Note: the PDK is modified. The flow below ran on IHP SG13G2 with a modified .lib file, in which the cells' delays, pin capacitances and power were randomly rescaled. The results are therefore not those of the original IHP SG13G2. The other PDK files (.lef, .gds, wire RC) are unchanged.

$ cat src/rtl/ddr4_col_cmd_gate_pkg.sv
// Shared DDR4 model constants and helpers for the column-command gate.
// - BL8_CLKS : clocks occupied by one BL8 data burst on the DQ bus
// - MIN_CCD  : floor applied to the column-to-column spacing settings
// - MIN_LAT  : smallest legal CL/CWL
// - eff_ccd(): spacing setting with the MIN_CCD floor applied
package ddr4_col_cmd_gate_pkg;

  localparam int BL8_CLKS = 4;
  localparam int MIN_CCD  = 4;
  localparam int MIN_LAT  = 9;

  // A burst occupies BL8_CLKS clocks, so column commands can never be closer
  // than that even if the speed-bin table returns something smaller.
  function automatic logic [3:0] eff_ccd(input logic [3:0] x);
    return (x < 4'(MIN_CCD)) ? 4'(MIN_CCD) : x;
  endfunction

endpackage

$ cat src/rtl/ddr4_col_cmd_gate_if.sv
// Column-command handshake bundle.
// - cmd_valid : command presented by the source
// - cmd_ready : command may issue this cycle (driven by the gate)
// - cmd_wr    : 1 = WR, 0 = RD
// - cmd_bg    : target bank group
// master = command source, slave = timing gate.
interface ddr4_col_cmd_gate_if #(
  parameter int NUM_BG = 4
);
  logic                      cmd_valid;
  logic                      cmd_ready;
  logic                      cmd_wr;
  logic [$clog2(NUM_BG)-1:0] cmd_bg;

  modport master (output cmd_valid, output cmd_wr, output cmd_bg, input cmd_ready);
  modport slave  (input cmd_valid, input cmd_wr, input cmd_bg, output cmd_ready);
endinterface

$ cat src/rtl/ddr4_lat_window.sv
// Latency-delayed data-window generator for one direction (RD or WR).
// A command issue schedules a bit at position lat-1 of a shift vector that
// moves toward bit 0 every clock; when the bit reaches 0 the window opens and
// a tail counter keeps it open for the rest of the BL8 burst.
// - clk, rst : clock, synchronous active-high reset
// - set      : command issued this cycle
// - lat      : latency in clocks for the command being issued (1..MAX_LAT)
// - en_out   : data window, high for BL8_CLKS clocks starting lat clocks after set
// - active   : a window is scheduled or currently open
module ddr4_lat_window
  import ddr4_col_cmd_gate_pkg::*;
#(
  parameter int MAX_LAT = 32
) (
  input  logic       clk,
  input  logic       rst,
  input  logic       set,
  input  logic [5:0] lat,
  output logic       en_out,
  output logic       active
);

  logic [MAX_LAT-1:0] pend_reg;
  logic [MAX_LAT-1:0] set_vec;
  logic [1:0]         tail_reg;

  // One-hot insert position; an out-of-range lat simply schedules nothing.
  for (genvar gi = 0; gi < MAX_LAT; gi++) begin : g_set
    assign set_vec[gi] = set && (lat == 6'(gi + 1));
  end

  always_ff @(posedge clk) begin
    if (rst) begin
      pend_reg <= '0;
      tail_reg <= '0;
    end else begin
      pend_reg <= {1'b0, pend_reg[MAX_LAT-1:1]} | set_vec;
      // Burst spacing is at least BL8_CLKS, so a reload while the tail is
      // still counting only ever happens for an abutting burst.
      if (pend_reg[0]) begin
        tail_reg <= 2'(BL8_CLKS - 1);
      end else if (tail_reg != 2'd0) begin
        tail_reg <= tail_reg - 2'd1;
      end
    end
  end

  assign en_out = pend_reg[0] || (tail_reg != 2'd0);
  assign active = (|pend_reg) || (tail_reg != 2'd0);

endmodule

$ cat src/rtl/ddr4_col_cmd_gate.sv
// Column-command timing gate. Enforces tCCD_L/tCCD_S between column commands
// and tWTR_L/tWTR_S from write-burst end to a following read, using a
// valid/ready handshake, and emits RD/WR data-enable windows at CL/CWL.
// - clk, rst            : clock, synchronous active-high reset
// - cmd                 : command handshake (slave side)
// - cfg_cl / cfg_cwl    : read / write latency in clocks
// - cfg_ccd_l/cfg_ccd_s : same-/different-bank-group column spacing
// - cfg_wtr_l/cfg_wtr_s : write-to-read delay after write burst end
// - rd_en / wr_en       : BL8 data windows for the DQ driver/checker
// - cfg_err             : registered configuration-illegal flag
// - busy                : any spacing counter, pending bit or window active
module ddr4_col_cmd_gate
  import ddr4_col_cmd_gate_pkg::*;
#(
  parameter int NUM_BG  = 4,
  parameter int MAX_LAT = 32,
  parameter int CNT_W   = 7
) (
  input  logic                       clk,
  input  logic                       rst,
  ddr4_col_cmd_gate_if.slave         cmd,
  input  logic [5:0]                 cfg_cl,
  input  logic [5:0]                 cfg_cwl,
  input  logic [3:0]                 cfg_ccd_l,
  input  logic [3:0]                 cfg_ccd_s,
  input  logic [3:0]                 cfg_wtr_l,
  input  logic [3:0]                 cfg_wtr_s,
  output logic                       rd_en,
  output logic                       wr_en,
  output logic                       cfg_err,
  output logic                       busy
);

  localparam int         BG_W   = $clog2(NUM_BG);
  localparam logic [5:0] LAT_LO = 6'(MIN_LAT);
  localparam logic [5:0] LAT_HI = 6'(MAX_LAT);

  function automatic logic [CNT_W-1:0] sat_dec(input logic [CNT_W-1:0] x);
    return (x == '0) ? '0 : x - CNT_W'(1);
  endfunction

  logic [CNT_W-1:0] ccd_bg_reg [NUM_BG];
  logic [CNT_W-1:0] wtr_bg_reg [NUM_BG];
  logic [CNT_W-1:0] ccd_any_reg;
  logic [CNT_W-1:0] wtr_any_reg;
  logic             cfg_err_reg;

  logic             cfg_bad;
  logic             ready;
  logic             issue, issue_rd, issue_wr;
  logic [CNT_W-1:0] ccd_l_load, ccd_s_load, wtr_l_load, wtr_s_load;
  logic [NUM_BG-1:0] bg_busy;
  logic             rd_active, wr_active;

  assign cfg_bad = (cfg_cl  < LAT_LO) || (cfg_cl  > LAT_HI) ||
                   (cfg_cwl < LAT_LO) || (cfg_cwl > LAT_HI) ||
                   (cfg_ccd_l < cfg_ccd_s);

  // Counters hold "clocks still to wait after this one", hence the -1:
  // a counter loaded at issue edge t reaches zero in time for edge t+N.
  assign ccd_l_load = CNT_W'(eff_ccd(cfg_ccd_l)) - CNT_W'(1);
  assign ccd_s_load = CNT_W'(eff_ccd(cfg_ccd_s)) - CNT_W'(1);
  // tWTR is measured from the end of the write burst, i.e. CWL+BL8 after WR.
  assign wtr_l_load = CNT_W'(cfg_cwl) + CNT_W'(BL8_CLKS) + CNT_W'(cfg_wtr_l) - CNT_W'(1);
  assign wtr_s_load = CNT_W'(cfg_cwl) + CNT_W'(BL8_CLKS) + CNT_W'(cfg_wtr_s) - CNT_W'(1);

  // Ready depends only on registered state and the command fields, never on
  // cmd_valid. Reads additionally wait out tWTR; read-to-write turnaround is
  // left to the command source.
  assign ready = !rst && !cfg_err_reg &&
                 (ccd_bg_reg[cmd.cmd_bg] == '0) && (ccd_any_reg == '0) &&
                 (cmd.cmd_wr || ((wtr_bg_reg[cmd.cmd_bg] == '0) && (wtr_any_reg == '0)));

  assign cmd.cmd_ready = ready;
  assign issue    = cmd.cmd_valid && ready;
  assign issue_rd = issue && !cmd.cmd_wr;
  assign issue_wr = issue && cmd.cmd_wr;

  always_ff @(posedge clk) begin
    if (rst) begin
      for (int i = 0; i < NUM_BG; i++) begin
        ccd_bg_reg[i] <= '0;
        wtr_bg_reg[i] <= '0;
      end
      ccd_any_reg <= '0;
      wtr_any_reg <= '0;
      cfg_err_reg <= 1'b0;
    end else begin
      cfg_err_reg <= cfg_bad;
      ccd_any_reg <= issue    ? ccd_s_load : sat_dec(ccd_any_reg);
      wtr_any_reg <= issue_wr ? wtr_s_load : sat_dec(wtr_any_reg);
      for (int i = 0; i < NUM_BG; i++) begin
        if (issue && (cmd.cmd_bg == BG_W'(i))) begin
          ccd_bg_reg[i] <= ccd_l_load;
        end else begin
          ccd_bg_reg[i] <= sat_dec(ccd_bg_reg[i]);
        end
        if (issue_wr && (cmd.cmd_bg == BG_W'(i))) begin
          wtr_bg_reg[i] <= wtr_l_load;
        end else begin
          wtr_bg_reg[i] <= sat_dec(wtr_bg_reg[i]);
        end
      end
    end
  end

  ddr4_lat_window #(.MAX_LAT(MAX_LAT)) u_rd_window (
    .clk    (clk),
    .rst    (rst),
    .set    (issue_rd),
    .lat    (cfg_cl),
    .en_out (rd_en),
    .active (rd_active)
  );

  ddr4_lat_window #(.MAX_LAT(MAX_LAT)) u_wr_window (
    .clk    (clk),
    .rst    (rst),
    .set    (issue_wr),
    .lat    (cfg_cwl),
    .en_out (wr_en),
    .active (wr_active)
  );

  for (genvar gi = 0; gi < NUM_BG; gi++) begin : g_bg_busy
    assign bg_busy[gi] = (ccd_bg_reg[gi] != '0) || (wtr_bg_reg[gi] != '0);
  end

  assign busy    = (|bg_busy) || (ccd_any_reg != '0) || (wtr_any_reg != '0) ||
                   rd_active || wr_active;
  assign cfg_err = cfg_err_reg;

endmodule

$ cat src/flat_wrapper.sv
// flat-port wrapper written by rule: the top's interface ports become plain ports
module ddr4_col_cmd_gate_flat import ddr4_col_cmd_gate_pkg::*;
#(
  parameter int NUM_BG  = 4,
  parameter int MAX_LAT = 32,
  parameter int CNT_W   = 7
)
  (clk, rst, cfg_cl, cfg_cwl, cfg_ccd_l, cfg_ccd_s, cfg_wtr_l, cfg_wtr_s, rd_en, wr_en, cfg_err, busy, cmd_cmd_valid, cmd_cmd_wr, cmd_cmd_bg, cmd_cmd_ready);
  ddr4_col_cmd_gate_if #(.NUM_BG(NUM_BG)) cmd_i ();
  input  logic clk;
  input  logic rst;
  input  logic [5:0] cfg_cl;
  input  logic [5:0] cfg_cwl;
  input  logic [3:0] cfg_ccd_l;
  input  logic [3:0] cfg_ccd_s;
  input  logic [3:0] cfg_wtr_l;
  input  logic [3:0] cfg_wtr_s;
  output logic rd_en;
  output logic wr_en;
  output logic cfg_err;
  output logic busy;
  input wire logic [$bits(cmd_i.cmd_valid)-1:0] cmd_cmd_valid;
  input wire logic [$bits(cmd_i.cmd_wr)-1:0] cmd_cmd_wr;
  input wire logic [$bits(cmd_i.cmd_bg)-1:0] cmd_cmd_bg;
  output wire logic [$bits(cmd_i.cmd_ready)-1:0] cmd_cmd_ready;
  assign cmd_i.cmd_valid = cmd_cmd_valid;
  assign cmd_i.cmd_wr = cmd_cmd_wr;
  assign cmd_i.cmd_bg = cmd_cmd_bg;
  assign cmd_cmd_ready = cmd_i.cmd_ready;
  ddr4_col_cmd_gate #(.NUM_BG(NUM_BG), .MAX_LAT(MAX_LAT), .CNT_W(CNT_W)) u_core (.clk(clk), .rst(rst), .cmd(cmd_i), .cfg_cl(cfg_cl), .cfg_cwl(cfg_cwl), .cfg_ccd_l(cfg_ccd_l), .cfg_ccd_s(cfg_ccd_s), .cfg_wtr_l(cfg_wtr_l), .cfg_wtr_s(cfg_wtr_s), .rd_en(rd_en), .wr_en(wr_en), .cfg_err(cfg_err), .busy(busy));
endmodule
$ cat config.mk
export PLATFORM = ihp-sg13g2
export DESIGN_NAME = ddr4_col_cmd_gate_flat
export DESIGN_NICKNAME = d
export VERILOG_FILES = /design/src/rtl/ddr4_col_cmd_gate_pkg.sv /design/src/rtl/ddr4_col_cmd_gate_if.sv /design/src/rtl/ddr4_lat_window.sv /design/src/rtl/ddr4_col_cmd_gate.sv /design/src/flat_wrapper.sv
export SDC_FILE = /design/constraint.sdc
export NUM_CORES = 1
export LEC_CHECK = 0
export BUFFER_PORTS_ARGS = -buffer_cell sg13g2_buf_2
export CAP_MARGIN = 30
export CORE_MARGIN = 24
export CORE_UTILIZATION = 66
export CTS_CLUSTER_DIAMETER = 150
export DETAILED_ROUTE_END_ITERATION = 10
export GPL_ROUTABILITY_DRIVEN = 0
export GPL_TIMING_DRIVEN = 0
export HOLD_SLACK_MARGIN = 0.15
export LIB_FILES = /design/modified/sg13g2_stdcell_typ_1p20V_25C.lib
export PLACE_DENSITY_LB_ADDON = 0.1
export SYNTH_ARGS = -nofsm -noshare
export SYNTH_HDL_FRONTEND = slang
export SYNTH_SLANG_ARGS = --single-unit
$ cat constraint.sdc
create_clock -name clk -period 2.8 [get_ports clk]
set_input_delay 0.56 -clock clk [delete_from_list [all_inputs] [get_ports clk]]
set_output_delay 0.56 -clock clk [all_outputs]
set_load 0.02 [all_outputs]
$ cat ihp-sg13g2_excerpts/config.mk
# From ihp-sg13g2/config.mk (excerpt)
# A value set with ?= is a default, which the design's own settings replace.
export DONT_USE_CELLS += \
sg13g2_lgcp_1 \
sg13g2_sighold \
sg13g2_slgcp_1 \
sg13g2_dfrbp_2
export MIN_ROUTING_LAYER    ?= Metal2
export MAX_ROUTING_LAYER    ?= Metal5
$ cat ihp-sg13g2_excerpts/tech.lef
# From ihp-sg13g2/lef/sg13g2_tech.lef (excerpt)
LAYER Metal1
  TYPE ROUTING ;
  DIRECTION HORIZONTAL ;
  PITCH 0.42 ;
  WIDTH 0.16 ;
END Metal1
LAYER Metal2
  TYPE ROUTING ;
  DIRECTION VERTICAL ;
  PITCH 0.48 ;
  WIDTH 0.20 ;
END Metal2
LAYER Metal3
  TYPE ROUTING ;
  DIRECTION HORIZONTAL ;
  PITCH 0.42 ;
  WIDTH 0.20 ;
END Metal3
LAYER Metal4
  TYPE ROUTING ;
  DIRECTION VERTICAL ;
  PITCH 0.48 ;
  WIDTH 0.20 ;
END Metal4
LAYER Metal5
  TYPE ROUTING ;
  DIRECTION HORIZONTAL ;
  PITCH 0.42 ;
  WIDTH 0.20 ;
END Metal5
# From ihp-sg13g2/lef/sg13g2_stdcell.lef (excerpt)
SITE CoreSite
  CLASS CORE ;
  SIZE 0.48 BY 3.78 ;
END CoreSite
$ cat ihp-sg13g2_excerpts/setRC.tcl
# From ihp-sg13g2/setRC.tcl (excerpt)
# Resistance in kohm and capacitance in pF, per um of wire. Final timing uses extracted values instead.
set_layer_rc -layer Metal2 -resistance 2.53519E-03 -capacitance 1.69121E-04
set_layer_rc -layer Metal3 -resistance 1.54329E-03 -capacitance 1.82832E-04
set_layer_rc -layer Metal4 -resistance 6.31424E-04 -capacitance 1.66454E-04
set_layer_rc -layer Metal5 -resistance 6.84051E-04 -capacitance 8.57431E-05
set_wire_rc -signal -resistance 2.07259E-03 -capacitance 1.73072E-04
set_wire_rc -clock -resistance 2.48603E-03 -capacitance 1.44812E-04
$ cat ihp-sg13g2_excerpts/modified/cells.lib
/* modified .lib (not the original values) */
/* Excerpt of the modified library that the flow read. Cells: for some kinds of gate, the type with
   the most total area after synthesis of run 1. It also covers part of the worst setup path after
   layout of run 1. Some of that path's arcs have their delay table, with only the index points near
   the path's slews and loads. Where several tables fit an arc's edges, the slowest sets its delay;
   tables that set no delay on this path are left out. Further tables are examples, with their first
   few index points only. Other cells, attributes and tables are omitted. */
/* /design/modified/sg13g2_stdcell_typ_1p20V_25C.lib (modified) */
library (sg13g2_stdcell_typ_1p20V_25C) {
  delay_model : table_lookup;
  capacitive_load_unit (1,pf);
  leakage_power_unit : "1pW";
  time_unit : "1ns";
  voltage_unit : "1V";
  nom_voltage : 1.2;
  power_lut_template (POWER_7x7ds1) {
    variable_1 : input_transition_time;
    variable_2 : total_output_net_capacitance;
  }
  lu_table_template (TIMING_DELAY_7x7ds1) {
    variable_1 : input_net_transition;
    variable_2 : total_output_net_capacitance;
  }
  power_lut_template (passive_POWER_7x1ds1) {
    variable_1 : input_transition_time;
  }
  cell (sg13g2_a21oi_1) {
    area : 9.072;
    cell_leakage_power : 83.5682;
    pin (Y) {
      direction : "output";
      function : "!((A1*A2)+B1)";
      max_capacitance : 0.3;
    }
    pin (A1) {
      direction : "input";
      capacitance : 0.00352629;
      rise_capacitance : 0.00349353;
      fall_capacitance : 0.00355905;
    }
    pin (A2) {
      direction : "input";
      capacitance : 0.0035679;
      rise_capacitance : 0.00362211;
      fall_capacitance : 0.0035137;
    }
    pin (B1) {
      direction : "input";
      capacitance : 0.0033676;
      rise_capacitance : 0.0034501;
      fall_capacitance : 0.00328511;
    }
  }
  cell (sg13g2_a221oi_1) {
    area : 14.5152;
    pin (Y) {
      direction : "output";
      function : "!((A1*A2)+(B1*B2)+C1)";
      max_capacitance : 0.3;
      timing () {
        related_pin : "A2";
        timing_sense : negative_unate;
        timing_type : combinational;
        when : "(A1 * B1 * !B2 * !C1)";
        cell_rise (TIMING_DELAY_7x7ds1) {
          index_1 ("0.0966, 0.174");
          index_2 ("0.001, 0.0234");
          values ( \
            "0.111666, 0.262352", \
            "0.127087, 0.279917" \
          );
        }
      }
    }
    pin (A1) {
      direction : "input";
      capacitance : 0.00347086;
      rise_capacitance : 0.00344126;
      fall_capacitance : 0.00350046;
    }
    pin (A2) {
      direction : "input";
      capacitance : 0.00351289;
      rise_capacitance : 0.00356939;
      fall_capacitance : 0.0034564;
    }
    pin (B1) {
      direction : "input";
      capacitance : 0.0034217;
      rise_capacitance : 0.00341197;
      fall_capacitance : 0.00343143;
    }
    pin (B2) {
      direction : "input";
      capacitance : 0.00353409;
      rise_capacitance : 0.00360974;
      fall_capacitance : 0.00345845;
    }
    pin (C1) {
      direction : "input";
      capacitance : 0.0033414;
      rise_capacitance : 0.00343204;
      fall_capacitance : 0.00325076;
    }
  }
  cell (sg13g2_and2_1) {
    area : 9.072;
    cell_leakage_power : 121.097;
    pin (X) {
      direction : "output";
      function : "(A*B)";
      max_capacitance : 0.3;
      timing () {
        related_pin : "B";
        timing_sense : positive_unate;
        timing_type : combinational;
        cell_rise (TIMING_DELAY_7x7ds1) {
          index_1 ("0.0966, 0.174, 0.3294");
          index_2 ("0.001, 0.0234");
          values ( \
            "0.0681939, 0.114847", \
            "0.0823162, 0.129772", \
            "0.102687, 0.151834" \
          );
        }
      }
    }
    pin (A) {
      direction : "input";
      capacitance : 0.00246628;
      rise_capacitance : 0.00246804;
      fall_capacitance : 0.00246452;
    }
    pin (B) {
      direction : "input";
      capacitance : 0.00246004;
      rise_capacitance : 0.00251181;
      fall_capacitance : 0.00240826;
    }
  }
  cell (sg13g2_buf_1) {
    area : 7.2576;
    cell_leakage_power : 88.2536;
    pin (X) {
      direction : "output";
      function : "A";
      max_capacitance : 0.3;
    }
    pin (A) {
      direction : "input";
      capacitance : 0.00221812;
      rise_capacitance : 0.00224688;
      fall_capacitance : 0.00218937;
    }
  }
  cell (sg13g2_buf_2) {
    area : 9.072;
    pin (X) {
      direction : "output";
      function : "A";
      max_capacitance : 0.6;
      timing () {
        related_pin : "A";
        timing_sense : positive_unate;
        timing_type : combinational;
        cell_rise (TIMING_DELAY_7x7ds1) {
          index_1 ("0.0186, 0.0966, 0.174");
          index_2 ("0.001, 0.0468");
          values ( \
            "0.044294, 0.0996996", \
            "0.0738716, 0.130131", \
            "0.0930091, 0.150439" \
          );
        }
      }
    }
    pin (A) {
      direction : "input";
      capacitance : 0.00256687;
      rise_capacitance : 0.00260974;
      fall_capacitance : 0.00252401;
    }
  }
  cell (sg13g2_dfrbpq_1) {
    area : 48.9888;
    cell_leakage_power : 387.992;
    pin (Q) {
      direction : "output";
      function : "IQ";
      max_capacitance : 0.3;
      timing () {
        related_pin : "CLK";
        timing_sense : non_unate;
        timing_type : rising_edge;
        cell_fall (TIMING_DELAY_7x7ds1) {
          index_1 ("0.0186, 0.0966, 0.174");
          index_2 ("0.001, 0.0234, 0.039");
          values ( \
            "0.137314, 0.186115, 0.216921", \
            "0.170786, 0.219699, 0.250627", \
            "0.193288, 0.242175, 0.273069" \
          );
        }
      }
    }
    pin (CLK) {
      direction : "input";
      capacitance : 0.00235423;
      rise_capacitance : 0.00252395;
      fall_capacitance : 0.00215622;
      internal_power () {
        rise_power (passive_POWER_7x1ds1) {
          index_1 ("0.0186, 0.0966, 0.174");
          values ( \
            "0.00706995, 0.00682272, 0.00683962" \
          );
        }
      }
    }
    pin (D) {
      direction : "input";
      capacitance : 0.00120668;
      rise_capacitance : 0.0011981;
      fall_capacitance : 0.00121526;
    }
    pin (RESET_B) {
      direction : "input";
      capacitance : 0.00432366;
      rise_capacitance : 0.0043321;
      fall_capacitance : 0.00431662;
    }
    ff (IQ,IQN) {
      clear : "RESET_B'";
      clocked_on : "CLK";
      next_state : "D";
    }
  }
  cell (sg13g2_inv_1) {
    area : 5.4432;
    cell_leakage_power : 34.6518;
    pin (Y) {
      direction : "output";
      function : "!(A)";
      max_capacitance : 0.3;
      timing () {
        related_pin : "A";
        timing_sense : negative_unate;
        timing_type : combinational;
        cell_rise (TIMING_DELAY_7x7ds1) {
          index_1 ("0.0966, 0.174");
          index_2 ("0.001, 0.0234, 0.039");
          values ( \
            "0.0342567, 0.109546, 0.148214", \
            "0.042535, 0.138486, 0.181664" \
          );
        }
      }
    }
    pin (A) {
      direction : "input";
      capacitance : 0.00252336;
      rise_capacitance : 0.0025689;
      fall_capacitance : 0.00247782;
    }
  }
  cell (sg13g2_mux2_1) {
    area : 18.144;
    cell_leakage_power : 224.168;
    pin (X) {
      direction : "output";
      function : "(!S*A0)+(S*A1)";
      max_capacitance : 0.3;
      timing () {
        related_pin : "A0";
        timing_sense : positive_unate;
        timing_type : combinational;
        cell_rise (TIMING_DELAY_7x7ds1) {
          index_1 ("0.0186, 0.0966, 0.174");
          index_2 ("0.001, 0.0234, 0.039");
          values ( \
            "0.080873, 0.153164, 0.198604", \
            "0.117227, 0.189858, 0.235397", \
            "0.141965, 0.215511, 0.261196" \
          );
        }
      }
    }
    pin (A0) {
      direction : "input";
      capacitance : 0.00280836;
      rise_capacitance : 0.00285124;
      fall_capacitance : 0.00276546;
    }
    pin (A1) {
      direction : "input";
      capacitance : 0.00291346;
      rise_capacitance : 0.00295617;
      fall_capacitance : 0.00287074;
    }
    pin (S) {
      direction : "input";
      capacitance : 0.00510081;
      rise_capacitance : 0.00514756;
      fall_capacitance : 0.00505407;
    }
  }
  cell (sg13g2_nand2_1) {
    area : 7.2576;
    cell_leakage_power : 42.2477;
    pin (Y) {
      direction : "output";
      function : "!(A*B)";
      max_capacitance : 0.3;
      timing () {
        related_pin : "A";
        timing_sense : negative_unate;
        timing_type : combinational;
        cell_fall (TIMING_DELAY_7x7ds1) {
          index_1 ("0.0966, 0.174, 0.3294");
          index_2 ("0.001, 0.0234, 0.039, 0.0648");
          values ( \
            "0.0396984, 0.124199, 0.172633, 0.251688", \
            "0.0493295, 0.150898, 0.202643, 0.283057", \
            "0.0625005, 0.192866, 0.253569, 0.341618" \
          );
        }
      }
      internal_power () {
        related_pin : "B";
        rise_power (POWER_7x7ds1) {
          index_1 ("0.0186, 0.0966");
          index_2 ("0.001, 0.0234");
          values ( \
            "0.00182224, 0.00196007", \
            "0.00167973, 0.0018329" \
          );
        }
      }
    }
    pin (A) {
      direction : "input";
      capacitance : 0.0023376;
      rise_capacitance : 0.00237139;
      fall_capacitance : 0.00230382;
    }
    pin (B) {
      direction : "input";
      capacitance : 0.00241228;
      rise_capacitance : 0.00250778;
      fall_capacitance : 0.00231676;
    }
  }
  cell (sg13g2_nor3_1) {
    area : 9.072;
    cell_leakage_power : 55.1488;
    pin (Y) {
      direction : "output";
      function : "!(A+B+C)";
      max_capacitance : 0.3;
    }
    pin (A) {
      direction : "input";
      capacitance : 0.00289054;
      rise_capacitance : 0.00285132;
      fall_capacitance : 0.00292975;
    }
    pin (B) {
      direction : "input";
      capacitance : 0.00290137;
      rise_capacitance : 0.00289214;
      fall_capacitance : 0.0029106;
    }
    pin (C) {
      direction : "input";
      capacitance : 0.00278281;
      rise_capacitance : 0.00285713;
      fall_capacitance : 0.00270849;
    }
  }
  cell (sg13g2_nor4_2) {
    area : 21.7728;
    pin (Y) {
      direction : "output";
      function : "!(A+B+C+D)";
      max_capacitance : 0.6;
      timing () {
        related_pin : "B";
        timing_sense : negative_unate;
        timing_type : combinational;
        cell_rise (TIMING_DELAY_7x7ds1) {
          index_1 ("0.0186, 0.0966, 0.174");
          index_2 ("0.001, 0.0468");
          values ( \
            "0.0819295, 0.293531", \
            "0.101464, 0.314089", \
            "0.114179, 0.330439" \
          );
        }
      }
    }
    pin (A) {
      direction : "input";
      capacitance : 0.00552852;
      rise_capacitance : 0.00546466;
      fall_capacitance : 0.00559238;
    }
    pin (B) {
      direction : "input";
      capacitance : 0.00548847;
      rise_capacitance : 0.00547182;
      fall_capacitance : 0.00550512;
    }
    pin (C) {
      direction : "input";
      capacitance : 0.00544518;
      rise_capacitance : 0.00547214;
      fall_capacitance : 0.00541821;
    }
    pin (D) {
      direction : "input";
      capacitance : 0.00531261;
      rise_capacitance : 0.00548993;
      fall_capacitance : 0.00513529;
    }
  }
  cell (sg13g2_o21ai_1) {
    area : 9.072;
    cell_leakage_power : 75.984;
    pin (Y) {
      direction : "output";
      function : "!((A1+A2)*B1)";
      max_capacitance : 0.3;
      timing () {
        related_pin : "A1";
        timing_sense : negative_unate;
        timing_type : combinational;
        cell_rise (TIMING_DELAY_7x7ds1) {
          index_1 ("0.0186, 0.0966, 0.174");
          index_2 ("0.001, 0.0234");
          values ( \
            "0.05481, 0.183374", \
            "0.0781856, 0.209946", \
            "0.0933849, 0.232687" \
          );
        }
      }
      internal_power () {
        related_pin : "B1";
        rise_power (POWER_7x7ds1) {
          index_1 ("0.0186, 0.0966");
          index_2 ("0.001, 0.0234");
          values ( \
            "0.00158805, 0.00206962", \
            "0.00144423, 0.0018483" \
          );
        }
      }
    }
    pin (A1) {
      direction : "input";
      capacitance : 0.00279839;
      rise_capacitance : 0.00287527;
      fall_capacitance : 0.0027215;
    }
    pin (A2) {
      direction : "input";
      capacitance : 0.0027727;
      rise_capacitance : 0.00292786;
      fall_capacitance : 0.00261754;
    }
    pin (B1) {
      direction : "input";
      capacitance : 0.00266399;
      rise_capacitance : 0.00273868;
      fall_capacitance : 0.0025893;
    }
  }
  cell (sg13g2_or2_1) {
    area : 9.072;
    cell_leakage_power : 62.0433;
    pin (X) {
      direction : "output";
      function : "(A+B)";
      max_capacitance : 0.3;
      timing () {
        related_pin : "A";
        timing_sense : positive_unate;
        timing_type : combinational;
        cell_rise (TIMING_DELAY_7x7ds1) {
          index_1 ("0.0186, 0.0966");
          index_2 ("0.001, 0.0234, 0.039");
          values ( \
            "0.0569304, 0.123564, 0.167432", \
            "0.0944657, 0.161628, 0.205549" \
          );
        }
      }
    }
    pin (A) {
      direction : "input";
      capacitance : 0.00202437;
      rise_capacitance : 0.00201663;
      fall_capacitance : 0.00203212;
    }
    pin (B) {
      direction : "input";
      capacitance : 0.00188364;
      rise_capacitance : 0.00192615;
      fall_capacitance : 0.00184112;
    }
  }
  cell (sg13g2_tiehi) {
    area : 7.2576;
    cell_leakage_power : 53.4208;
    pin (L_HI) {
      direction : "output";
      function : "1";
    }
  }
  cell (sg13g2_xnor2_1) {
    area : 14.5152;
    cell_leakage_power : 220.087;
    pin (Y) {
      direction : "output";
      function : "!(A^B)";
      max_capacitance : 0.3;
      timing () {
        related_pin : "A";
        timing_sense : non_unate;
        timing_type : combinational;
        cell_rise (TIMING_DELAY_7x7ds1) {
          index_1 ("0.0186, 0.0966");
          index_2 ("0.001, 0.0234, 0.039");
          values ( \
            "0.0674512, 0.231155, 0.34267", \
            "0.101603, 0.271043, 0.38301" \
          );
        }
      }
    }
    pin (A) {
      direction : "input";
      capacitance : 0.0047223;
      rise_capacitance : 0.00475018;
      fall_capacitance : 0.00469442;
    }
    pin (B) {
      direction : "input";
      capacitance : 0.00427418;
      rise_capacitance : 0.00429207;
      fall_capacitance : 0.00425629;
    }
  }
}
The following results are with the modified .lib, not the original.
* The excerpt's cells in the synthesized netlist of run 1
** Instances and area
- dfrbpq_1 :: number 139, total area 6809.4 µm²
- o21ai_1 :: number 126, total area 1143.1 µm²
- nand2_1 :: number 112, total area 812.9 µm²
- xnor2_1 :: number 29, total area 420.9 µm²
- nor3_1 :: number 46, total area 417.3 µm²
- a21oi_1 :: number 45, total area 408.2 µm²
- buf_1 :: number 51, total area 370.1 µm²
- and2_1 :: number 28, total area 254.0 µm²
- inv_1 :: number 41, total area 223.2 µm²
- nor4_2 :: number 5, total area 108.9 µm²
- or2_1 :: number 12, total area 108.9 µm²
- a221oi_1 :: number 7, total area 101.6 µm²
- buf_2 :: number 10, total area 90.7 µm²
- mux2_1 :: number 5, total area 90.7 µm²
- tiehi :: number 1, total area 7.3 µm²
- types not in the excerpt (18) :: number 250, total area 2525.5 µm²
- all cells :: number 907, total area 13892.7 µm²

* Cell delays on the worst setup path of the routed design of run 1
Loads are pin plus wire capacitance. Wire resistance can move a delay away from a plain table lookup.
** Start of the path
- Kind :: reg-to-output
- Launch clock arrival :: 0.2795 ns
** Arc by arc
- dfrbpq_1 :: arc CLK -> Q, edge in and out rise -> fall, wire delay to the input 0.0000 ns, input transition 0.0184 ns, output load 0.0205 pF, cell delay 0.1795 ns, output arrival 0.4590 ns
- nor4_2 :: arc B -> Y, edge in and out fall -> rise, wire delay to the input 0.0004 ns, input transition 0.0629 ns, output load 0.0212 pF, cell delay 0.1865 ns, output arrival 0.6459 ns
- nand2_1 :: arc A -> Y, edge in and out rise -> fall, wire delay to the input 0.0003 ns, input transition 0.1762 ns, output load 0.0265 pF, cell delay 0.1611 ns, output arrival 0.8073 ns
- a221oi_1 :: arc A2 -> Y, edge in and out fall -> rise, wire delay to the input 0.0009 ns, input transition 0.1323 ns, output load 0.0169 pF, cell delay 0.2262 ns, output arrival 1.0344 ns
- and2_1 :: arc B -> X, edge in and out rise -> rise, wire delay to the input 0.0000 ns, input transition 0.2015 ns, output load 0.0147 pF, cell delay 0.1150 ns, output arrival 1.1494 ns
- buf_2 :: arc A -> X, edge in and out rise -> rise, wire delay to the input 0.0001 ns, input transition 0.0488 ns, output load 0.0144 pF, cell delay 0.0720 ns, output arrival 1.2215 ns
- buf_1 :: arc A -> X, edge in and out rise -> rise, wire delay to the input 0.0002 ns, input transition 0.0321 ns, output load 0.0416 pF, cell delay 0.1350 ns, output arrival 1.3568 ns
- nand2_1 :: arc A -> Y, edge in and out rise -> fall, wire delay to the input 0.0016 ns, input transition 0.1380 ns, output load 0.0387 pF, cell delay 0.1872 ns, output arrival 1.5454 ns
- inv_1 :: arc A -> Y, edge in and out fall -> rise, wire delay to the input 0.0003 ns, input transition 0.1737 ns, output load 0.0035 pF, cell delay 0.0533 ns, output arrival 1.5990 ns
- buf_2 :: arc A -> X, edge in and out rise -> rise, wire delay to the input 0.0000 ns, input transition 0.0424 ns, output load 0.0235 pF, cell delay 0.0804 ns, output arrival 1.6795 ns
** At the end point
- Arrival time :: 1.6800 ns
- Data required time :: 2.2400 ns
- Setup slack :: 0.5600 ns

The following results are with the modified .lib, not the original.
==> metrics.txt, run 1 <==
# TYPE chip_impl_metric gauge
chip_impl_metric{name="fanout_violations",unit=""} 1
chip_impl_info{name="timing.setup.critical_path_class",value="reg2out"} 1
chip_impl_info{name="synth_flop_cell",value="sg13g2_dfrbpq_1"} 1
chip_impl_metric{name="maxClockFrequency",unit="MHz"} 446
chip_impl_metric{name="cts_made_buffers",unit=""} 49
chip_impl_metric{name="antenna_cells",unit=""} 0
chip_impl_metric{name="sequential_share_of_power",unit="%"} 40.4
chip_impl_metric{name="worst_ep_required_time",unit="ns"} 2.24
chip_impl_metric{name="report.final.setup_viol",unit=""} 0
chip_impl_metric{name="final.setup.worst_slack",unit="ns"} 0.560
chip_impl_metric{name="synthCells",unit=""} 907
chip_impl_info{name="holdPathEnd",value="u_core.u_wr_window.pend_reg[11]"} 1
chip_impl_metric{name="cts_hold_buffers",unit=""} 0
chip_impl_metric{name="sum_of_negative_setup_slack",unit="ns"} 0
chip_impl_metric{name="remaining_antenna_violation_count_after_routing",unit=""} 0
chip_impl_metric{name="power_density",unit="mW/mm^2"} 304
chip_impl_metric{name="slowest_stage_delay_on_critical_path",unit="ns"} 0.23
chip_impl_metric{name="rows",unit=""} 37
chip_impl_info{name="critical_path.cell_chain",value="nor4_2 -> nand2_1 -> a221oi_1 -> and2_1 -> buf_2 -> buf_1 -> nand2_1 -> inv_1 -> buf_2"} 1
chip_impl_metric{name="worst_setup_hold_path_clk_slew",unit="ns"} 0.02
chip_impl_info{name="post-synth-top-count-cell",value="sg13g2_dfrbpq_1"} 1
chip_impl_metric{name="critPathArrivalTime",unit="ns"} 1.68
chip_impl_metric{name="finalWirelength",unit="um"} 29100
chip_impl_metric{name="synthesis.area_per_instance",unit="sq um"} 15.3
chip_impl_info{name="crit_start_category",value="flop"} 1
chip_impl_metric{name="detailroute.wirelength.metal3",unit="um"} 12100
chip_impl_metric{name="ys_ff_latch",unit=""} 139
chip_impl_metric{name="vias_in_the_first_global_route",unit=""} 6911
chip_impl_metric{name="die_h",unit="um"} 193
chip_impl_metric{name="timing.final.max_slew_violations",unit=""} 0
chip_impl_metric{name="floorplan.io_pins",unit=""} 39
chip_impl_metric{name="hold_slack",unit="ns"} 0.236
chip_impl_metric{name="max_cap_viol_count",unit=""} 0
chip_impl_info{name="routed.top_layer",value="Metal5"} 1
chip_impl_metric{name="p_int",unit="W"} 0.00367
chip_impl_metric{name="clockBufferDepth",unit=""} 3
chip_impl_info{name="regToRegStartpoint",value="u_core.ccd_bg_reg[2][0]"} 1
chip_impl_metric{name="cts-resized-gates",unit=""} 0
chip_impl_metric{name="skew",unit="ns"} 0.0186
chip_impl_info{name="post-synth-top-area-cell",value="sg13g2_dfrbpq_1"} 1
chip_impl_metric{name="final_min_period_over_clock_period",unit="%"} 80.0
chip_impl_info{name="cts.root.buffer_cell",value="sg13g2_buf_8"} 1
chip_impl_metric{name="start_util",unit="%"} 68.5
chip_impl_info{name="violations_in_the_final_reports",value="max-fanout violations"} 1
chip_impl_metric{name="synth_seq_area_share",unit="%"} 49.0
chip_impl_info{name="worst_hold_path_type",value="reg2reg"} 1
chip_impl_metric{name="vias_per_cell",unit=""} 6.28
chip_impl_metric{name="area_growth",unit="%"} 22.0
chip_impl_metric{name="ir_worst_vdd",unit="uV"} 4030
chip_impl_info{name="path_delay_family",value="simple AND/OR/NAND/NOR gates"} 1
chip_impl_metric{name="wl_per_cell",unit="um"} 25.0
chip_impl_info{name="rsz0062_at_grt",value="no"} 1
chip_impl_metric{name="synth_cell_types",unit=""} 33
chip_impl_metric{name="first_iter_violations",unit=""} 543
chip_impl_metric{name="yosysWarnings",unit=""} 1
chip_impl_metric{name="worst-path-max-fanout",unit=""} 8
chip_impl_info{name="outcome",value="finished, violations left"} 1
chip_impl_metric{name="die_area",unit="sq mm"} 0.0373
chip_impl_info{name="synth.top_cells.by_count",value="sg13g2_dfrbpq_1 (139), sg13g2_o21ai_1 (126), sg13g2_nand2_1 (112)"} 1
chip_impl_metric{name="pre_cts_ws",unit="ns"} 0.690
chip_impl_metric{name="finalWorstPathRequiredPeriod",unit="ns"} 2.24
chip_impl_metric{name="post-cts-setup-buffers",unit=""} 0
chip_impl_metric{name="h-tree-depth",unit=""} 5
chip_impl_metric{name="grtUsageTotal",unit="%"} 10.6
chip_impl_info{name="cp-end-kind",value="output pin"} 1
chip_impl_metric{name="metal4_length",unit="um"} 2220
chip_impl_info{name="cts_tree",value="done"} 1
chip_impl_metric{name="drive_above_1_share",unit="%"} 8.67
chip_impl_metric{name="p_leak",unit="nW"} 265
chip_impl_metric{name="metal2Wirelength",unit="um"} 14700
chip_impl_metric{name="core-area",unit="sq mm"} 0.0203
chip_impl_metric{name="worst-r2r-cell-count",unit=""} 9
chip_impl_metric{name="tapcell.inserted",unit=""} 0
chip_impl_metric{name="rel_slew_slack",unit="%"} 84.9
chip_impl_metric{name="grt_overflow_total",unit=""} 0
chip_impl_metric{name="die_w",unit="um"} 193
chip_impl_metric{name="first_pass_grt_wire_length",unit="um"} 45400
chip_impl_metric{name="detailedRoute.firstPassIterationCount",unit=""} 7
chip_impl_metric{name="timing_worst_slew_pin_value",unit="ns"} 0.378
chip_impl_metric{name="clock_latency",unit="ns"} 0.29
chip_impl_info{name="min_from",value="u_core.u_wr_window.pend_reg[12]"} 1
chip_impl_metric{name="number_of_antenna_violations_at_the_first_check_in_global_routing",unit=""} 0
chip_impl_metric{name="drc",unit=""} 0
chip_impl_metric{name="io_buffer_count",unit=""} 32
chip_impl_metric{name="power_frac_comb",unit="%"} 19.9
chip_impl_info{name="critPathSlowestCell",value="sg13g2_a221oi_1"} 1
chip_impl_metric{name="total_switching_power",unit="W"} 0.00148
chip_impl_metric{name="dp.final_hpwl",unit="um"} 21700
chip_impl_metric{name="worstPathBufferInverterCount",unit=""} 4
chip_impl_metric{name="worstHoldPathCells",unit=""} 2
chip_impl_metric{name="netlist_area",unit="sq mm"} 0.0139
chip_impl_info{name="reg2reg_to",value="u_core.ccd_bg_reg[0][1]"} 1
chip_impl_metric{name="timing.final.hold_violations",unit=""} 0
chip_impl_metric{name="share_clk_of_total_power",unit="%"} 39.7
chip_impl_metric{name="nNetsFinal",unit=""} 1190
chip_impl_metric{name="r2r_setup_slack",unit="ns"} 1.26
chip_impl_metric{name="cts.sink_count",unit=""} 139
chip_impl_metric{name="grt_max_degree",unit=""} 17
chip_impl_info{name="synth.area.top_cells",value="sg13g2_dfrbpq_1 (49%), sg13g2_o21ai_1 (8.2%), sg13g2_nand2_1 (5.9%), sg13g2_xnor2_1 (3.0%), sg13g2_nor3_1 (3.0%)"} 1
chip_impl_metric{name="detailroute.via_count",unit=""} 7318
chip_impl_metric{name="yosys.area.top_type_share",unit="%"} 49.0
chip_impl_metric{name="netSwitchingFraction",unit="%"} 28.7
tightest hold or removal path, stage by stage, from the launching register on:
cell             delay [ns]
sg13g2_dfrbpq_1        0.16
sg13g2_nand2_1         0.03
sg13g2_o21ai_1         0.03
worst max-delay path by stage:
stage	start	slack, ns	depth (start not counted)	to
after CTS	u_core.ccd_bg_reg[2][0]	0.56	9	cmd_cmd_ready
after global routing	u_core.ccd_bg_reg[2][0]	0.39	9	cmd_cmd_ready
final	u_core.ccd_bg_reg[2][0]	0.56	9	cmd_cmd_ready
after global placement	cmd_cmd_bg[0]	0.77	10	cmd_cmd_ready
after detailed placement	cmd_cmd_bg[1]	0.69	9	cmd_cmd_ready
after floorplan	cmd_cmd_bg[0]	1.01	9	cmd_cmd_ready
logic make-up after synthesis:
kind of cell    synth area share, %
mux                           0.653
simple gates                   27.9
compound gates                 12.9
flops                          49.0
buf+inv                        5.20
other cells                  0.0522
xor+xnor                       4.28
power groups by stage:
| stage | logic (W) | clock network, W | registers, W |
|---|---|---|---|
| 2_1_floorplan | 0.000722 | 0 | 0.00205 |
| 3_3_place_gp | 0.000933 | 0 | 0.00207 |
| 3_5_place_dp | 0.000979 | 0 | 0.00208 |
| 4_1_cts | 0.00101 | 0.00205 | 0.00208 |
| 5_1_grt | 0.00114 | 0.00215 | 0.00210 |
| 6_report | 0.00102 | 0.00204 | 0.00208 |
routing by layer:
layer	global-route usage, %	up-vias
Metal2	28.0	3305
Metal4	0.265	13
Metal5	0	-
Metal1	-	3623
Metal3	15.8	377
cell usage in the layout (no fill, tap or decap):
| cell type | Yosys | final |
|---|---|---|
| sg13g2_nor3_1 | 46 | 46 |
| sg13g2_nand2b_1 | 29 | 29 |
| sg13g2_nand4_1 | 32 | 32 |
| sg13g2_buf_16 | 0 | 16 |
| sg13g2_a22oi_1 | 4 | 4 |
| sg13g2_buf_2 | 10 | 42 |
| sg13g2_buf_1 | 51 | 79 |
| sg13g2_and4_1 | 5 | 5 |
| sg13g2_buf_8 | 1 | 34 |
| sg13g2_nor4_1 | 29 | 29 |
| sg13g2_nand2_1 | 112 | 112 |
| sg13g2_nand3b_1 | 8 | 8 |
| sg13g2_nand3_1 | 36 | 36 |
| sg13g2_dfrbpq_1 | 139 | 139 |
| sg13g2_inv_1 | 41 | 52 |
| sg13g2_buf_4 | 1 | 1 |
| sg13g2_and3_1 | 4 | 4 |
| sg13g2_nand2_2 | 2 | 2 |
| sg13g2_or2_1 | 12 | 12 |
| sg13g2_or3_1 | 4 | 4 |
| sg13g2_and2_1 | 28 | 28 |
| sg13g2_tiehi | 1 | 139 |
| sg13g2_nor2_1 | 51 | 51 |
| sg13g2_nor3_2 | 1 | 1 |
| sg13g2_o21ai_1 | 126 | 126 |
| sg13g2_a21o_1 | 8 | 8 |
| sg13g2_a21oi_1 | 45 | 45 |
| sg13g2_a221oi_1 | 7 | 7 |
| sg13g2_nor2b_1 | 19 | 19 |
| sg13g2_xor2_1 | 12 | 12 |
| sg13g2_xnor2_1 | 29 | 29 |
| sg13g2_mux2_1 | 5 | 5 |
| sg13g2_or4_1 | 4 | 4 |
| sg13g2_nor4_2 | 5 | 5 |
area by class of cell:
cell class	instances	area (sq um)
plain buffers	63	499
clock buffers	49	1500
clock inverters	11	59.9
fillers	732	3320
inverters	41	223
multi-input cells	663	6350
flip-flops and latches	139	6810
tie cells	139	1010
repair buffers	60	494
through the flow:
stage / area [sq um] / instances / util, % / power [W]
2_1_floorplan: 14900 / 1045 / - / 0.00277
3_3_place_gp: 15200 / 1077 / 74.9 / 0.00300
3_5_place_dp: 15400 / 1105 / 75.9 / 0.00306
4_1_cts: 17000 / 1165 / 83.6 / 0.00514
5_1_grt: 17000 / 1165 / 83.6 / 0.00539
6_report: 17000 / 1165 / 83.6 / 0.00515
Power figures use the tool's default switching activity.
==> run 2, diff against run 1 <==
--- a/config.mk
+++ b/config.mk
@@ -8,7 +8,7 @@
 export BUFFER_PORTS_ARGS = -buffer_cell sg13g2_buf_2
 export CAP_MARGIN = 30
 export CORE_MARGIN = 24
-export CORE_UTILIZATION = 66
+export CORE_UTILIZATION = 55
 export CTS_CLUSTER_DIAMETER = 150
 export DETAILED_ROUTE_END_ITERATION = 10
 export GPL_ROUTABILITY_DRIVEN = 0
==> constraint.sdc (replaced) <==
create_clock -name clk -period 1.8 [get_ports clk]
set_input_delay 0.36 -clock clk [delete_from_list [all_inputs] [get_ports clk]]
set_output_delay 0.36 -clock clk [all_outputs]
set_load 0.02 [all_outputs]
The following results are with the modified .lib, not the original.
==> run 2 against run 1 <==
The run still ends with max-fanout violations unresolved. Utilization is 14 points lower. Die area is 15% higher. Clock skew is 0.013 ns lower. Routed wire length is 0.11% lower. Sequential share of layout area is 0.67 points lower. Final cell count is 2.1% higher. Non-clock buffer count is 24 higher. Clock power is 55% higher. Setup slack worse by 0.46 ns. Critical path depth is 2 higher. Global-route usage is 1.5 points lower. Critical path type unchanged. Critical endpoint unchanged. Largest cell class unchanged. Largest power group unchanged. Highest routed layer unchanged.
==> metrics.txt, run 2 (same netlist as run 1, synthesis figures left out) <==
# TYPE chip_impl_metric gauge
chip_impl_metric{name="critPathArrivalTime",unit="ns"} 1.34
chip_impl_metric{name="dp.final_hpwl",unit="um"} 22100
chip_impl_info{name="cts_tree",value="done"} 1
chip_impl_metric{name="vias_in_the_first_global_route",unit=""} 6978
chip_impl_metric{name="timing.final.hold_violations",unit=""} 0
chip_impl_metric{name="timing.final.max_slew_violations",unit=""} 0
chip_impl_metric{name="die_area",unit="sq mm"} 0.0428
chip_impl_metric{name="clockBufferDepth",unit=""} 3
chip_impl_metric{name="cts.sink_count",unit=""} 139
chip_impl_metric{name="finalWirelength",unit="um"} 29100
chip_impl_metric{name="rows",unit=""} 41
chip_impl_metric{name="fanout_violations",unit=""} 1
chip_impl_metric{name="detailroute.via_count",unit=""} 7113
chip_impl_metric{name="start_util",unit="%"} 56.4
chip_impl_metric{name="timing_worst_slew_pin_value",unit="ns"} 0.456
chip_impl_metric{name="total_power",unit="W"} 0.00813
chip_impl_info{name="cp-end-kind",value="output pin"} 1
chip_impl_metric{name="drc",unit=""} 0
chip_impl_metric{name="nNetsFinal",unit=""} 1214
chip_impl_metric{name="io_buffer_count",unit=""} 32
chip_impl_info{name="cts.root.buffer_cell",value="sg13g2_buf_8"} 1
chip_impl_info{name="rsz0062_at_grt",value="no"} 1
chip_impl_metric{name="finalWorstPathRequiredPeriod",unit="ns"} 1.70
chip_impl_metric{name="sum_of_negative_setup_slack",unit="ns"} 0
chip_impl_metric{name="area_growth",unit="%"} 24.2
chip_impl_info{name="timing.setup.critical_path_class",value="reg2out"} 1
chip_impl_info{name="layout.cells.most_common",value="sg13g2_tiehi"} 1
chip_impl_info{name="worst_hold_path_type",value="in2reg"} 1
chip_impl_metric{name="power_density",unit="mW/mm^2"} 471
chip_impl_metric{name="p_leak",unit="nW"} 472
chip_impl_metric{name="core-area",unit="sq mm"} 0.0246
chip_impl_metric{name="number_of_antenna_violations_at_the_first_check_in_global_routing",unit=""} 0
chip_impl_info{name="layout.cells.most_common_list",value="sg13g2_tiehi (139), sg13g2_dfrbpq_1 (135), sg13g2_o21ai_1 (126)"} 1
chip_impl_metric{name="cts_made_buffers",unit=""} 49
chip_impl_metric{name="floorplan.io_pins",unit=""} 39
chip_impl_info{name="violations_in_the_final_reports",value="max-fanout violations"} 1
chip_impl_info{name="outcome",value="finished, violations left"} 1
chip_impl_metric{name="h-tree-depth",unit=""} 5
chip_impl_metric{name="wl_per_cell",unit="um"} 24.5
chip_impl_metric{name="cts_hold_buffers",unit=""} 0
chip_impl_metric{name="remaining_antenna_violation_count_after_routing",unit=""} 0
chip_impl_metric{name="worst-path-max-fanout",unit=""} 8
chip_impl_metric{name="first_pass_grt_wire_length",unit="um"} 44700
chip_impl_metric{name="rel_slew_slack",unit="%"} 81.8
chip_impl_metric{name="grt_max_degree",unit=""} 17
chip_impl_metric{name="die_h",unit="um"} 207
chip_impl_metric{name="first_iter_violations",unit=""} 427
chip_impl_metric{name="skew",unit="ns"} 0.00535
chip_impl_metric{name="clock_latency",unit="ns"} 0.28
chip_impl_metric{name="worst_setup_hold_path_clk_slew",unit="ns"} 0.02
chip_impl_info{name="crit_start_category",value="flop"} 1
chip_impl_metric{name="max_cap_viol_count",unit=""} 0
chip_impl_metric{name="grt_overflow_total",unit=""} 0
chip_impl_metric{name="detailedRoute.firstPassIterationCount",unit=""} 6
chip_impl_metric{name="final_min_period_over_clock_period",unit="%"} 94.6
chip_impl_metric{name="tapcell.inserted",unit=""} 0
chip_impl_metric{name="report.final.setup_viol",unit=""} 0
chip_impl_metric{name="die_w",unit="um"} 207
chip_impl_metric{name="vias_per_cell",unit=""} 5.98
chip_impl_metric{name="antenna_cells",unit=""} 0
chip_impl_metric{name="worst_ep_required_time",unit="ns"} 1.44
chip_impl_metric{name="grtUsageTotal",unit="%"} 9.14
chip_impl_metric{name="maxClockFrequency",unit="MHz"} 587
chip_impl_metric{name="drive_above_1_share",unit="%"} 9.92
chip_impl_metric{name="ir_worst_vdd",unit="uV"} 6430
==> run 2: cell count changes in the layout (fill, tap and decap cells not counted), moves of 3 or more <==
| cell | before | now |
|---|---|---|
| sg13g2_buf_1 | 79 | 101 |
| sg13g2_dfrbpq_2 | 0 | 4 |
| sg13g2_dfrbpq_1 | 139 | 135 |
| sg13g2_nand2_2 | 2 | 6 |
| sg13g2_nand2_1 | 112 | 108 |
| sg13g2_nor4_2 | 5 | 10 |
| sg13g2_buf_8 | 34 | 37 |
| sg13g2_nor4_1 | 29 | 24 |
==> run 2: critical path, cell delays in order (launching register included) <==
cell,delay (ns)
sg13g2_dfrbpq_1,0.19
sg13g2_nor4_2,0.16
sg13g2_and4_1,0.13
sg13g2_buf_2,0.08
sg13g2_nor2b_2,0.11
sg13g2_a21o_1,0.10
sg13g2_buf_8,0.06
sg13g2_buf_8,0.05
sg13g2_buf_8,0.06
sg13g2_nand2_2,0.05
sg13g2_inv_4,0.03
sg13g2_buf_8,0.05
==> run 2: layer usage <==
metal | global-route usage, % | wire, um
Metal2 | 22.8 | 15000
Metal3 | 14.2 | 12500
Metal4 | 0.477 | 1540
Metal5 | 0 | 74
==> run 2: path summary, 6_finish.rpt <==
path                                              start                              end  slack [ns]  cells after the start
worst min-delay path                          cfg_cl[5]  u_core.u_rd_window.pend_reg[31]        0.22                      3
worst max-delay path              u_core.wtr_any_reg[0]                    cmd_cmd_ready         0.1                     11
worst min register to register  u_core.ccd_bg_reg[3][6]          u_core.ccd_bg_reg[3][6]        0.22                      1
worst max register to register  u_core.ccd_bg_reg[2][0]  u_core.u_rd_window.pend_reg[18]        0.40                     10
==> run 2: area by class of cell <==
class / count / area (sq um)
fillers: 1215 / 7360
flip-flops and latches: 139 / 6820
multi-input cells: 663 / 6430
clock buffers: 49 / 1500
tie cells: 139 / 1010
repair buffers: 84 / 700
plain buffers: 63 / 513
inverters: 41 / 229
clock inverters: 11 / 59.9
==> run 2: what timing repair did <==
action | CTS | global route
setup buffers | 5 | 19
resized for setup | 12 | 11
pin swaps | 5 | 11
setup endpoints to repair | 1 | 1
==> run 2: report_power, final <==
part	internal, W	switching (W)
Sequential	0.00303	0.000202
Combinational	0.000665	0.00107
Clock	0.00211	0.00105
Total	0.00581	0.00232
==> run 2: per-stage QoR <==
stage / hold slack (ns) / std cells / instance area, sq um / util (%) / worst slack, ns
final: 0.225 / 1189 / 17300 / 70.1 / 0.0974
after global routing: 0.202 / 1189 / 17300 / 70.1 / 0.00715
after CTS: 0.205 / 1170 / 17100 / 69.3 / 0.000147
after detailed placement: 0.230 / 1105 / 15400 / 62.5 / -0.0170
after global placement: 0.229 / 1077 / 15200 / 61.7 / 0.0936
after floorplan: 0.216 / 1045 / 14900 / - / 0.415
==> run 3, diff against run 2 <==
--- a/config.mk
+++ b/config.mk
@@ -5,6 +5,7 @@
 export SDC_FILE = /design/constraint.sdc
 export NUM_CORES = 1
 export LEC_CHECK = 0
+export ABC_AREA = 1
 export BUFFER_PORTS_ARGS = -buffer_cell sg13g2_buf_2
 export CAP_MARGIN = 30
 export CORE_MARGIN = 24
@@ -16,6 +17,7 @@
 export HOLD_SLACK_MARGIN = 0.15
 export LIB_FILES = /design/modified/sg13g2_stdcell_typ_1p20V_25C.lib
 export PLACE_DENSITY_LB_ADDON = 0.1
+export RECOVER_POWER = 25
 export SYNTH_ARGS = -nofsm -noshare
 export SYNTH_HDL_FRONTEND = slang
 export SYNTH_SLANG_ARGS = --single-unit
The following results are with the modified .lib, not the original.
==> run 3 against run 2 <==
The run still ends with max-fanout violations unresolved. Fmax up 3.7%. Clock power about the same. Final area up 0.22%. Routed wire length down 12%. Sequential share of layout area down 0.13 points. Count of clock-buffer cells in the layout unchanged. Combinational power down 8%. Synthesized cell count up 12%. Via count down 2.4%. Largest cell class unchanged.
==> metrics.txt, run 3 <==
# TYPE chip_impl_metric gauge
chip_impl_metric{name="layout.cells.non_filler",unit=""} 1275
chip_impl_metric{name="yosys.area.top_type_share",unit="%"} 47.8
chip_impl_metric{name="clockBufferDepth",unit=""} 3
chip_impl_metric{name="skew",unit="ns"} 0.00698
chip_impl_info{name="outcome",value="finished, violations left"} 1
chip_impl_metric{name="synth_seq_area_share",unit="%"} 47.8
chip_impl_metric{name="floorplan.io_pins",unit=""} 39
chip_impl_metric{name="detailed_place.area",unit="sq mm"} 0.0157
chip_impl_metric{name="vias_in_the_first_global_route",unit=""} 6889
chip_impl_metric{name="max_cap_viol_count",unit=""} 0
chip_impl_metric{name="multiplexer_share_of_the_synthesized_area",unit="%"} 0
chip_impl_metric{name="drc",unit=""} 0
chip_impl_info{name="synth.area.top_cells",value="sg13g2_dfrbpq_1 (48%), sg13g2_nand2_1 (11%), sg13g2_nand3_1 (5.5%), sg13g2_o21ai_1 (4.7%), sg13g2_nor2_1 (4.6%)"} 1
chip_impl_metric{name="worst-path-max-fanout",unit=""} 2
chip_impl_info{name="cp-end-kind",value="output pin"} 1
chip_impl_info{name="worst_hold_path_type",value="in2reg"} 1
chip_impl_metric{name="slowest_stage_delay_on_critical_path",unit="ns"} 0.16
chip_impl_metric{name="antenna_cells",unit=""} 0
chip_impl_info{name="path_delay_family",value="simple AND/OR/NAND/NOR gates"} 1
chip_impl_metric{name="grt_overflow_total",unit=""} 0
chip_impl_metric{name="report.final.setup_viol",unit=""} 0
chip_impl_metric{name="pre_cts_ws",unit="ns"} 0.263
chip_impl_metric{name="number_of_antenna_violations_at_the_first_check_in_global_routing",unit=""} 0
chip_impl_metric{name="nNetsFinal",unit=""} 1300
chip_impl_metric{name="grt_max_degree",unit=""} 17
chip_impl_metric{name="cts_made_buffers",unit=""} 49
chip_impl_metric{name="clock_latency",unit="ns"} 0.28
chip_impl_metric{name="yosysWarnings",unit=""} 1
chip_impl_info{name="critical_path.cell_chain",value="nor4_1 -> nand4_1 -> nor3_2 -> nand4_1 -> nor3_1 -> nand3_1 -> buf_2"} 1
chip_impl_metric{name="drive_above_1_share",unit="%"} 10.7
chip_impl_metric{name="timing_worst_slew_pin_value",unit="ns"} 0.329
chip_impl_metric{name="ir_worst_vdd",unit="uV"} 10800
chip_impl_info{name="post-synth-top-area-cell",value="sg13g2_dfrbpq_1"} 1
chip_impl_metric{name="postLayoutCellArea",unit="sq mm"} 0.0173
chip_impl_metric{name="first_pass_grt_wire_length",unit="um"} 41700
chip_impl_info{name="synth_flop_cell",value="sg13g2_dfrbpq_1"} 1
chip_impl_info{name="timing.critical_path.mode_cell",value="sg13g2_nand4_1"} 1
chip_impl_metric{name="detailedRoute.firstPassIterationCount",unit=""} 5
chip_impl_info{name="post-synth-top-count-cell",value="sg13g2_nand2_1"} 1
chip_impl_metric{name="synthSimpleGateAreaFrac",unit="%"} 32.7
chip_impl_metric{name="rel_slew_slack",unit="%"} 86.9
chip_impl_metric{name="power_density",unit="mW/mm^2"} 459
chip_impl_metric{name="worstHoldPathCells",unit=""} 2
chip_impl_metric{name="finalWorstPathRequiredPeriod",unit="ns"} 1.64
chip_impl_info{name="layout.cells.most_common",value="sg13g2_nand2_1"} 1
chip_impl_metric{name="synth_cell_types",unit=""} 33
chip_impl_metric{name="worstPathBufferInverterCount",unit=""} 1
chip_impl_info{name="timing.setup.critical_path_class",value="reg2out"} 1
chip_impl_metric{name="first_iter_violations",unit=""} 323
chip_impl_metric{name="synth_compound_gate_area_share",unit="%"} 10.0
chip_impl_metric{name="die_area",unit="sq mm"} 0.0436
chip_impl_metric{name="vias_per_cell",unit=""} 5.44
chip_impl_metric{name="finalCoreUtilization",unit="%"} 69.4
chip_impl_info{name="cts.root.buffer_cell",value="sg13g2_buf_8"} 1
chip_impl_metric{name="timing.final.max_slew_violations",unit=""} 0
chip_impl_metric{name="cts_hold_buffers",unit=""} 0
chip_impl_metric{name="core-area",unit="sq mm"} 0.0249
chip_impl_info{name="largest_family_of_logic_cells_by_synthesized_area",value="simple AND/OR/NAND/NOR gates"} 1
chip_impl_metric{name="maxClockFrequency",unit="MHz"} 609
chip_impl_metric{name="fanout_violations",unit=""} 1
chip_impl_metric{name="ys_ff_latch",unit=""} 139
chip_impl_metric{name="synthesis.area_per_instance",unit="sq um"} 14.0
chip_impl_info{name="layout.cells.most_common_list",value="sg13g2_nand2_1 (212), sg13g2_dfrbpq_1 (139), sg13g2_tiehi (139)"} 1
chip_impl_metric{name="total_power",unit="W"} 0.00794
chip_impl_metric{name="yosys.area_share.xor_xnor",unit="%"} 1.83
chip_impl_metric{name="area_growth",unit="%"} 21.5
chip_impl_metric{name="die_w",unit="um"} 209
chip_impl_metric{name="dp.final_hpwl",unit="um"} 19800
chip_impl_info{name="violations_in_the_final_reports",value="max-fanout violations"} 1
chip_impl_metric{name="timing.final.hold_violations",unit=""} 0
chip_impl_info{name="synth.top_cells.by_count",value="sg13g2_nand2_1 (210), sg13g2_dfrbpq_1 (139), sg13g2_inv_1 (105)"} 1
chip_impl_metric{name="p_leak",unit="nW"} 477
chip_impl_metric{name="worst_setup_hold_path_clk_slew",unit="ns"} 0.02
chip_impl_metric{name="critPathArrivalTime",unit="ns"} 1.28
chip_impl_metric{name="wl_per_cell",unit="um"} 20.0
chip_impl_metric{name="final_min_period_over_clock_period",unit="%"} 91.2
chip_impl_metric{name="place_inst",unit=""} 1214
chip_impl_metric{name="final.setup.worst_slack",unit="ns"} 0.159
chip_impl_metric{name="worst_ep_required_time",unit="ns"} 1.44
chip_impl_metric{name="start_util",unit="%"} 57.1
chip_impl_metric{name="io_buffer_count",unit=""} 30
chip_impl_metric{name="h-tree-depth",unit=""} 5
chip_impl_metric{name="critical_path_depth",unit=""} 7
chip_impl_metric{name="remaining_antenna_violation_count_after_routing",unit=""} 0
chip_impl_metric{name="tapcell.inserted",unit=""} 0
chip_impl_metric{name="finalWirelength",unit="um"} 25600
chip_impl_metric{name="netlist_area",unit="sq mm"} 0.0142
chip_impl_metric{name="r2r_setup_slack",unit="ns"} 0.22
chip_impl_metric{name="die_h",unit="um"} 209
chip_impl_info{name="critPathSlowestCell",value="sg13g2_dfrbpq_1"} 1
chip_impl_metric{name="cts.sink_count",unit=""} 139
chip_impl_metric{name="worst-r2r-cell-count",unit=""} 16
chip_impl_metric{name="synthCells",unit=""} 1014
chip_impl_metric{name="grtUsageTotal",unit="%"} 7.89
chip_impl_info{name="crit_start_category",value="flop"} 1
chip_impl_info{name="cts_tree",value="done"} 1
chip_impl_metric{name="rows",unit=""} 41
chip_impl_metric{name="detailroute.via_count",unit=""} 6939
-- run 3: changes by cell type after synthesis, moves of 27 or more --
cell            delta
sg13g2_nand2_1    +98
sg13g2_nand3_1    +51
sg13g2_inv_1      +64
sg13g2_and2_1     -27
sg13g2_nor3_1     -33
sg13g2_o21ai_1    -53
sg13g2_nor2_1     +39
-- run 3: worst paths after layout --
| check | startpoint | endpoint |
|---|---|---|
| worst max register to register | u_core.ccd_bg_reg[0][0] | u_core.u_rd_window.pend_reg[26] |
| worst min register to register | u_core.u_rd_window.pend_reg[9] | u_core.u_rd_window.pend_reg[8] |
| worst min-delay path | cfg_cwl[4] | u_core.u_wr_window.pend_reg[31] |
| worst max-delay path | u_core.u_rd_window.pend_reg[5] | busy |
-- run 3: where the power goes --
part / switching [W] / internal (W) / total, W
registers: 0.000133 / 0.00304 / 0.00318
logic: 0.00103 / 0.000571 / 0.00160
clock network: 0.00105 / 0.00211 / 0.00316
-- run 3: metrics by stage --
stage	hold WS, ns	setup TNS [ns]
2_1_floorplan	0.220	0
3_3_place_gp	0.228	0
3_5_place_dp	0.229	0
4_1_cts	0.210	0
5_1_grt	0.202	-0.00423
6_report	0.224	0
-- run 3: final cells by class --
class / instances / area [sq um]
buffer: 47 / 464
tie: 139 / 1010
timing repair buffer: 63 / 508
fill: 1268 / 7620
inverter: 109 / 606
multi-input combinational: 718 / 6340
clock buffer: 49 / 1500
clock inverter: 11 / 59.9
sequential: 139 / 6810
-- run 3: worst reg2reg max path, delay by kind of cell, from the launching register on --
kind / cells / stage delay [ns]
AOI/OAI and AO/OA: 1 / 0.07
buffers and inverters: 5 / 0.43
DFF: 1 / 0.17
and+or+nand+nor: 10 / 0.81
-- run 3: logic make-up after synthesis --
family / count (synthesis)
buffers and inverters: 156
AND/OR/NAND/NOR: 548
flip-flops: 139
AO/OA/AOI/OAI: 152
XOR/XNOR: 18
other: 1
-- run 3: repair_timing --
item                                    4_1_cts  5_1_grt
pin swaps                                     0        3
gates resized for setup                       1        1
setup buffers                                 0        1
endpoints found under the setup margin        1        1
-- run 3: layer usage --
| metal | track usage [%] | vias to the layer above | wire length [um] |
|---|---|---|---|
| Metal1 | - | 3778 | - |
| Metal2 | 20.5 | 3022 | 14100 |
| Metal3 | 11.8 | 139 | 10600 |
| Metal4 | 0.256 | 0 | 847 |
| Metal5 | 0 | - | 0 |
